===== src/rtl/pgen_pkg.sv =====
// Shared state encodings and polarity helper for the pgen_v2 pulse-train generator.
package pgen_pkg;

    typedef logic [1:0] pgen_state_t;

    localparam pgen_state_t IDLE = 2'b00;
    localparam pgen_state_t HIGH = 2'b01;
    localparam pgen_state_t LOW  = 2'b10;
    localparam pgen_state_t DONE = 2'b11;

    // Inactive level of the pulse output for a given polarity.
    function automatic logic idle_level(input bit act_high);
        return !act_high;
    endfunction

endpackage


===== src/rtl/pgen_phase_cnt.sv =====
// Loadable down-counter timing one HIGH or LOW phase; saturates at zero.
module pgen_phase_cnt #(
    parameter int unsigned CNT_W = 16
) (
    input  logic             clk,
    input  logic             rst,
    input  logic             load,
    input  logic [CNT_W-1:0] load_val,
    input  logic             en,
    output logic [CNT_W-1:0] cnt,
    output logic             zero
);

    logic [CNT_W-1:0] cnt_q, cnt_d;

    always_comb begin
        cnt_d = cnt_q;
        if (load) begin
            cnt_d = load_val;
        end else if (en && (cnt_q != '0)) begin
            cnt_d = cnt_q - CNT_W'(1);
        end
    end

    always_ff @(posedge clk) begin
        if (rst) begin
            cnt_q <= '0;
        end else begin
            cnt_q <= cnt_d;
        end
    end

    assign cnt  = cnt_q;
    assign zero = (cnt_q == '0);

endmodule


===== src/rtl/pgen_v2.sv =====
// Programmable pulse-train generator: latches period/high time/count on start and emits
// that many pulses (or runs continuously for a count of 0) until done or stopped.
module pgen_v2
    import pgen_pkg::*;
#(
    parameter int unsigned CNT_W    = 16,
    parameter int unsigned NUM_W    = 8,
    parameter bit          ACT_HIGH = 1'b1
) (
    input  logic             clk,
    input  logic             rst,
    input  logic             start,
    input  logic             stop,
    input  logic [CNT_W-1:0] period,
    input  logic [CNT_W-1:0] high_len,
    input  logic [NUM_W-1:0] num_pulses,
    output logic [1:0]       PS,
    output logic             pulse,
    output logic             busy,
    output logic             done,
    output logic             cfg_err,
    output logic [NUM_W-1:0] pulse_cnt
);

    pgen_state_t      state_q, state_d;
    logic [CNT_W-1:0] period_q, period_d;
    logic [CNT_W-1:0] high_q, high_d;
    logic [NUM_W-1:0] num_q, num_d;
    logic [NUM_W-1:0] pulse_cnt_q, pulse_cnt_d;
    logic             cfg_err_q, cfg_err_d;

    logic             ph_load, ph_en, ph_zero;
    logic [CNT_W-1:0] ph_val, ph_cnt;
    logic             cfg_ok, req, launch, reject, last_pulse;
    logic [NUM_W-1:0] cnt_inc;

    assign cfg_ok     = (high_len != '0) && (period > high_len);
    assign req        = (state_q == IDLE) && start && !stop;
    assign launch     = req && cfg_ok;
    assign reject     = req && !cfg_ok;
    assign cnt_inc    = pulse_cnt_q + NUM_W'(1);
    assign last_pulse = (num_q != '0) && (cnt_inc == num_q);

    pgen_phase_cnt #(
        .CNT_W (CNT_W)
    ) u_phase_cnt (
        .clk      (clk),
        .rst      (rst),
        .load     (ph_load),
        .load_val (ph_val),
        .en       (ph_en),
        .cnt      (ph_cnt),
        .zero     (ph_zero)
    );

    always_ff @(posedge clk) begin
        if (rst) begin
            state_q <= IDLE;
        end else begin
            state_q <= state_d;
        end
    end

    always_comb begin
        state_d = state_q;
        unique case (state_q)
            IDLE: if (launch) state_d = HIGH;
            HIGH: begin
                if (stop) state_d = IDLE;
                else if (ph_zero) state_d = LOW;
            end
            LOW: begin
                if (stop) state_d = IDLE;
                else if (ph_zero) state_d = last_pulse ? DONE : HIGH;
            end
            DONE: state_d = IDLE;
            default: state_d = IDLE;
        endcase
    end

    // Phase counter control and config/pulse-count datapath.
    always_comb begin
        ph_load     = 1'b0;
        ph_en       = 1'b0;
        ph_val      = '0;
        period_d    = period_q;
        high_d      = high_q;
        num_d       = num_q;
        pulse_cnt_d = pulse_cnt_q;
        cfg_err_d   = reject;
        unique case (state_q)
            IDLE: begin
                if (launch) begin
                    ph_load     = 1'b1;
                    ph_val      = high_len - CNT_W'(1);
                    period_d    = period;
                    high_d      = high_len;
                    num_d       = num_pulses;
                    pulse_cnt_d = '0;
                end
            end
            HIGH: begin
                if (!stop) begin
                    if (ph_zero) begin
                        ph_load = 1'b1;
                        ph_val  = period_q - high_q - CNT_W'(1);
                    end else begin
                        ph_en = 1'b1;
                    end
                end
            end
            LOW: begin
                if (!stop) begin
                    if (ph_zero) begin
                        pulse_cnt_d = cnt_inc;
                        ph_load     = !last_pulse;
                        ph_val      = high_q - CNT_W'(1);
                    end else begin
                        ph_en = 1'b1;
                    end
                end
            end
            default: ;
        endcase
    end

    always_ff @(posedge clk) begin
        if (rst) begin
            period_q    <= '0;
            high_q      <= '0;
            num_q       <= '0;
            pulse_cnt_q <= '0;
            cfg_err_q   <= 1'b0;
        end else begin
            period_q    <= period_d;
            high_q      <= high_d;
            num_q       <= num_d;
            pulse_cnt_q <= pulse_cnt_d;
            cfg_err_q   <= cfg_err_d;
        end
    end

    always_comb begin
        PS        = state_q;
        pulse     = (state_q == HIGH) ? ACT_HIGH : idle_level(ACT_HIGH);
        busy      = (state_q == HIGH) || (state_q == LOW);
        done      = (state_q == DONE);
        cfg_err   = cfg_err_q;
        pulse_cnt = pulse_cnt_q;
    end

endmodule

===== config.mk =====
export PLATFORM = asap7
export DESIGN_NAME = pgen_v2
export DESIGN_NICKNAME = d
export VERILOG_FILES = /design/src/rtl/pgen_pkg.sv /design/src/rtl/pgen_phase_cnt.sv /design/src/rtl/pgen_v2.sv
export SDC_FILE = /design/constraint.sdc
export NUM_CORES = 1
export LEC_CHECK = 0
export BUFFER_PORTS_ARGS = -buffer_cell BUFx2_ASAP7_75t_R
export CELL_PAD_IN_SITES_DETAIL_PLACEMENT = 0
export CELL_PAD_IN_SITES_GLOBAL_PLACEMENT = 1
export CORE_ASPECT_RATIO = 0.9
export CORE_MARGIN = 1
export CORE_UTILIZATION = 52
export CORNER = BC
export DETAILED_ROUTE_END_ITERATION = 8
export HOLD_SLACK_MARGIN = 8.0
export PLACE_DENSITY_LB_ADDON = 0.1
export REMOVE_ABC_BUFFERS = 1
export SYNTH_ARGS = -nofsm -noshare
export SYNTH_HDL_FRONTEND = slang
export SYNTH_SLANG_ARGS = --single-unit

===== constraint.sdc =====
# times in ps, capacitances in fF
create_clock -name clk -period 630 [get_ports clk]
set_input_delay 31.5 -clock clk [delete_from_list [all_inputs] [get_ports clk]]
set_output_delay 31.5 -clock clk [all_outputs]
set_load 1 [all_outputs]

==> reports/qor.txt, run 1 <==
PortBufs = 57
Setup TNS = 0 ps
H-Tree Depth = 3
CP max-delay cell = OR3x2
Startpoint Class = input port
I/O pins = 58
FF-to-FF setup slack = 286 ps
Rows = 44
Initial core utilization = 0.536
Number of CTS-inserted buffers = 9
Tcrit/Tclk final = 0.596
Post-DR vias/cell = 7.90
Die height = 14.2 um
Mapped cell area = 85.9 sq um
Share of cells above drive strength 1 = 0.417
Average size of a mapped cell = 0.120 sq um
Hold Path Class = in2reg
Minimum clock period = 376 ps
Clock Tree Buf Depth = 2
Syn. warnings = 1
Register bit total from synthesis = 67
Hold Fails Final Rpt = 0
Util after Layout = 0.576
Largest net degree at the start of global routing = 57
Worst hold slack = 9.54 ps
Count of hold-fix buffers inserted at cts = 25
Setup Fix Bufs, Post-CTS = 0
Die width = 15.6 um
Residual DRC = 0
Final setup fails = 0
Max Fclk = 2.66 GHz
Worst skew pair latency = 49 ps
CP max FO = 37
NumNets Final = 809
CTS clk-pin slew, worst paths = 16 ps
Worst vdd ir = 0.00124 V
Status = finished clean
Placer Congestion = 0.567
Worst rel slew slack = 0.195
CTS tree = done
Setup crit end kind = register
Post-synth top area share = 0.227
GRT overflow = 0
Worst Skew = 3.41 ps
Sequential-to-total area share from yosys stat = 0.227
Crit-path cells = BUFx2 > BUFx2 > OR5x1 > OR4x1 > OR5x1 > OR4x1 > OAI21x1 > OR3x2 > NAND2x1 > OA211x2 > AOI211x1
Max-cap violations = 0
Dpl cell area = 88.7 sq um
Die area = 221 sq um
Core Region = 160 sq um
Worst setup path class = in2reg
Root buffer cell = BUFx4
Fin area = 92.3 sq um
Drt first-iter violations = 183
DP Wirelength = 1370 um
Req. time, crit path = 664 ps
Final Non-Filler Cells = 856
Placed Instances = 812
Leading cell types in the layout, fill and taps excluded = BUFx2, INVx1, NAND2x1, DFFHQNx1, OA211x2
Asr flop ratio synth = 0
Clk sinks = 67
Post-synth top flop = DFFHQNx1
Critical Path AT = 410 ps
Synth area leaders = DFFHQNx1, XNOR2x2, OA211x2, NAND2x1, INVx1
Fill cells = 935
Area leader, netlist = DFFHQNx1
Length of the first detailed-routing pass in iterations = 4
Final total power = 0.525 mW
Synth Instances = 714
Routed wire length = 1840 um
# resized after CTS = 0
Vias in the first global route = 6143
PD cells = 5690 nW/um^2
RSZ-0062 raised after global routing = no
Worst setup margin = 254 ps
Detail Route Antenna Nets = 0
Vias = 6759
Global-route wire length before repair = 2990 um
Routed length per instance = 2.15 um
Setup WS pre-CTS = 216 ps
# diodes = 0
P_leak = 62.2 nW
CP peak stage delay = 59 ps
Yosys cell types = 40
P&R area growth vs syn = 7.45%
Most common cell after layout, fill and taps aside = BUFx2
Total track usage = 0.104
Slew Limit Fails = 0
Worst-margin pin slew = 258 ps
worst max-delay path: cells and delay by family:
family | cells | cell delay, ps
AND/OR/NAND/NOR | 6 | 269
AO/OA/AOI/OAI | 3 | 69
buffers and inverters | 2 | 27
worst paths after layout:
path                            cells past startpoint                            start                                to
worst max-delay path                               11                      high_len[4]  u_phase_cnt.cnt[12]$_SDFFE_PP0P_
worst min-delay path                                2                      high_len[1]            high_q[1]$_SDFFE_PP0P_
worst max register to register                     12           high_q[0]$_SDFFE_PP0P_  u_phase_cnt.cnt[13]$_SDFFE_PP0P_
worst min register to register                      3  u_phase_cnt.cnt[7]$_SDFFE_PP0P_   u_phase_cnt.cnt[7]$_SDFFE_PP0P_
flip-flops by register name (all words and copies together), names as in the netlist:
| name | count |
|---|---|
| pulse_cnt | 8 |
| cfg_err | 1 |
| u_phase_cnt.cnt | 16 |
| num_q | 8 |
| high_q | 16 |
| PS | 2 |
| period_q | 16 |
report_power, final:
part	leakage [nW]	switching (mW)	internal [mW]
Combinational	50.1	0.102	0.118
Sequential	11.0	0.0166	0.176
Clock	1.13	0.0598	0.0522
Total	62.2	0.179	0.346
kinds of logic (layout without fill, tap and decap cells):
logic type                 after synthesis  in the layout  share of synthesized area
and+or+nand+nor                        232            232                      0.249
AOI/OAI and AO/OA                      212            212                      0.295
buffers and inverters                  125            179                     0.0864
DFF                                     67             67                      0.227
xor gates and xnor gates                62             62                      0.116
adders and majority gates               16             16                     0.0261
cells in the mapped netlist, types with 3 or more instances:
master / count
AOI21x1: 19
OA22x2: 3
AND5x1: 6
XNOR2x2: 52
OAI22x1: 6
XOR2x2: 10
AND4x1: 11
NOR2x1: 22
OR3x1: 21
AOI22x1: 4
BUFx2: 41
AO221x1: 17
BUFx6f: 7
AO32x1: 7
DFFHQNx1: 67
OAI21x1: 13
AND2x2: 29
AOI211x1: 5
OR5x1: 7
AO21x1: 33
NAND3x1: 3
MAJx2: 14
OR4x1: 9
OR2x2: 11
OA31x2: 3
AO22x1: 10
AND3x1: 36
INVx1: 76
OA211x2: 59
NAND2x1: 72
OA21x2: 29
cell type report:
type	instances	area [sq um]	share of cell area
Clock buffer	15	1.49	0.0161
Tap cell	88	2.57	0.0278
Timing Repair Buffer	87	6.37	0.0690
Clock inverter	1	0.0729	0.000790
Inverter	76	3.32	0.0360
Multi-Input combinational cell	522	59.0	0.639
Sequential cell	67	19.5	0.212
per-layer routing:
layer | wire length [um] | global-route usage
M2 | 789 | 0.253
M3 | 874 | 0.206
M4 | 136 | 0.0209
M5 | 42 | 0.0222
M6 | 0 | 0
M7 | 0 | 0
Note: power is estimated with default switching activity, not from simulation.
==> inputs of run 2 (changes only) <==
--- a/config.mk
+++ b/config.mk
@@ -10,7 +10,7 @@
 export CELL_PAD_IN_SITES_GLOBAL_PLACEMENT = 1
 export CORE_ASPECT_RATIO = 0.9
 export CORE_MARGIN = 1
-export CORE_UTILIZATION = 52
+export CORE_UTILIZATION = 48
 export CORNER = BC
 export DETAILED_ROUTE_END_ITERATION = 8
 export HOLD_SLACK_MARGIN = 8.0
==> constraint.sdc (replaced) <==
# times in ps, capacitances in fF
create_clock -name clk -period 384 [get_ports clk]
set_input_delay 19.2 -clock clk [delete_from_list [all_inputs] [get_ports clk]]
set_output_delay 19.2 -clock clk [all_outputs]
set_load 1 [all_outputs]
==> run 2 against run 1 <==
Against the previous run:
- hold slack gained 0.75 ps
- clock-buffer cell count grew 1
- clock skew shrank 0.34 ps
- sequential power grew 64%
- register-to-register slack lost 240 ps
- design area grew 4.8%
- clock power grew 82%
- non-clock buffer count grew 54
- sequential share of layout area shrank 0.98 points
- combinational power grew 69%
- utilization shrank 2.1 points
- critical endpoint is now u_phase_cnt.cnt[13]$_SDFFE_PP0P_
- largest cell class unchanged
==> reports/qor.txt, run 2 (synthesis results as in run 1) <==
Drt first-iter violations = 192 (+4.9%)
Worst setup path class = reg2reg
Total track usage = 0.0985 (-0.00544)
P_leak = 65.5 nW (+5.2%)
Final setup fails = 0 (unchanged)
Clock Tree Buf Depth = 2 (unchanged)
CP max-delay cell = DFFHQNx1
Routed length per instance = 2.09 um (-2.9%)
Die width = 16.1 um (+3.6%)
Critical Path AT = 383 ps (-27 ps)
M3 global-route usage = 0.196 (-0.0105)
Global-route M2 utilization = 0.236 (-0.0174)
Top Usage Layer GRT = M2
Hold Path Class = in2reg
Setup Fix Bufs, Post-CTS = 0 (unchanged)
Post-DR vias/cell = 7.59 (-3.8%)
CTS clk-pin slew, worst paths = 17 ps (about the same)
Req. time, crit path = 430 ps (-234 ps)
PD cells = 9220 nW/um^2 (+62%)
Worst rel slew slack = 0.737 (+0.542)
GRT overflow = 0 (unchanged)
NumNets Final = 863 (+6.7%)
I/O pins = 58 (unchanged)
Worst-margin pin slew = 84.0 ps (-173 ps)
Total area of sequential cells = 19.5 sq um (unchanged)
Fill cells = 944 (+0.96%)
Rows = 46 (+4.5%)
Delay-heaviest family, CP = compound AO/OA/AOI/OAI gates
RSZ-0062 raised after global routing = no
PortBufs = 57 (unchanged)
CP max FO = 6 (-84%)
Hold Fails Final Rpt = 0 (unchanged)
CP peak stage delay = 52 ps (-6 ps)
Status = finished clean
Worst skew pair latency = 48 ps (about the same)
CTS tree = done
Dpl cell area = 89.5 sq um (+0.85%)
Routed wire length = 1910 um (+3.7%)
Most common cell after layout, fill and taps aside = BUFx2
# diodes = 0 (unchanged)
Global-route wire length before repair = 3020 um (+1.2%)
Worst hold slack = 10.3 ps (+0.749 ps)
Leading cell types in the layout, fill and taps excluded = BUFx2, INVx1, NAND2x1, DFFHQNx1, OA211x2
Area taken by multi-input logic gates = 59.0 sq um (unchanged)
Share of cells above drive strength 1 = 0.455 (+0.0383)
P&R area growth vs syn = 12.6%
Startpoint Class = register
Die area = 237 sq um (+7.2%)
M4 Use GR = 0.0221 (+0.00124)
Max Fclk = 2.97 GHz
# resized after CTS = 0 (unchanged)
Worst vdd ir = 0.00215 V (+73%)
Max-cap violations = 0 (unchanged)
Detail Route Antenna Nets = 0 (unchanged)
Residual DRC = 0 (unchanged)
Die height = 14.7 um (+3.5%)
Initial core utilization = 0.493 (-0.0430)
Util after Layout = 0.555 (-0.0206)
Crit-path cells = INVx1 > FAx1 > INVx1 > FAx1 > MAJx2 > AO221x1 > OA211x2 > NOR2x1 > AOI21x1 > OA211x2 > AO221x1 > OA211x2
Setup TNS = 0 ps (unchanged)
Length of the first detailed-routing pass in iterations = 4 (unchanged)
Slew Limit Fails = 0 (unchanged)
Clk sinks = 67 (unchanged)
Number of CTS-inserted buffers = 9 (unchanged)
H-Tree Depth = 3 (unchanged)
Root buffer cell = BUFx4
Worst Skew = 3.07 ps (-0.338 ps)
Setup crit end kind = register
Core Region = 174 sq um (+8.7%)
DP Wirelength = 1420 um (+3.4%)
Largest net degree at the start of global routing = 42 (-26%)
Minimum clock period = 337 ps
Fin area = 96.8 sq um (+4.8%)
Crit path buffers/inverters = 2 (unchanged)
Vias in the first global route = 6271 (+2.1%)
Critical Path Most Common Cell = OA211x2
Tcrit/Tclk final = 0.878
Count of hold-fix buffers inserted at cts = 72 (+190%)
Vias = 6940 (+2.7%)
Placer Congestion = 0.564 (-0.51%)
-- run 2: where the power goes --
group | leakage, nW | switching (mW) | total [mW] | internal, mW
clock network | 1.35 | 0.0992 | 0.204 | 0.105
logic | 53.1 | 0.171 | 0.374 | 0.202
registers | 11.0 | 0.0266 | 0.315 | 0.288
total | 65.5 | 0.297 | 0.893 | 0.596
-- run 2: metal layers --
layer,routed length [um],share of wire
M3,911,0.48
M7,0,0
M2,816,0.43
M4,136,0.071
M6,0,0
M5,46,0.024
-- run 2: area by class of cell --
| class | count | area share |
|---|---|---|
| multi-input cells | 522 | 0.609 |
| repair buffers | 141 | 0.109 |
| well taps | 92 | 0.0277 |
| flip-flops and latches | 67 | 0.202 |
| inverters | 76 | 0.0343 |
| clock buffers | 16 | 0.0182 |
-- run 2: path summary, 6_finish.rpt --
path	from	endpoint	slack (ps)	cells past startpoint
worst max-delay path	high_q[1]$_SDFFE_PP0P_	u_phase_cnt.cnt[13]$_SDFFE_PP0P_	47	12
worst min-delay path	rst	u_phase_cnt.cnt[4]$_SDFFE_PP0P_	10	3
worst max register to register	high_q[1]$_SDFFE_PP0P_	u_phase_cnt.cnt[13]$_SDFFE_PP0P_	47	12
worst min register to register	u_phase_cnt.cnt[7]$_SDFFE_PP0P_	u_phase_cnt.cnt[7]$_SDFFE_PP0P_	54	3
-- run 2: tightest hold or removal path, stage by stage --
cell	delay [ps]
BUFx2	10
BUFx2	28
AOI21x1	10
-- run 2: through the flow --
stage | power (mW) | setup slack, ps | cells
floorplan | 0.629 | -37.7 | 665
global placement | 0.677 | 31.2 | 822
detailed placement | 0.679 | 28.2 | 822
CTS | 0.891 | 50.2 | 910
global route | 0.919 | 38.5 | 914
finish | 0.893 | 46.8 | 914
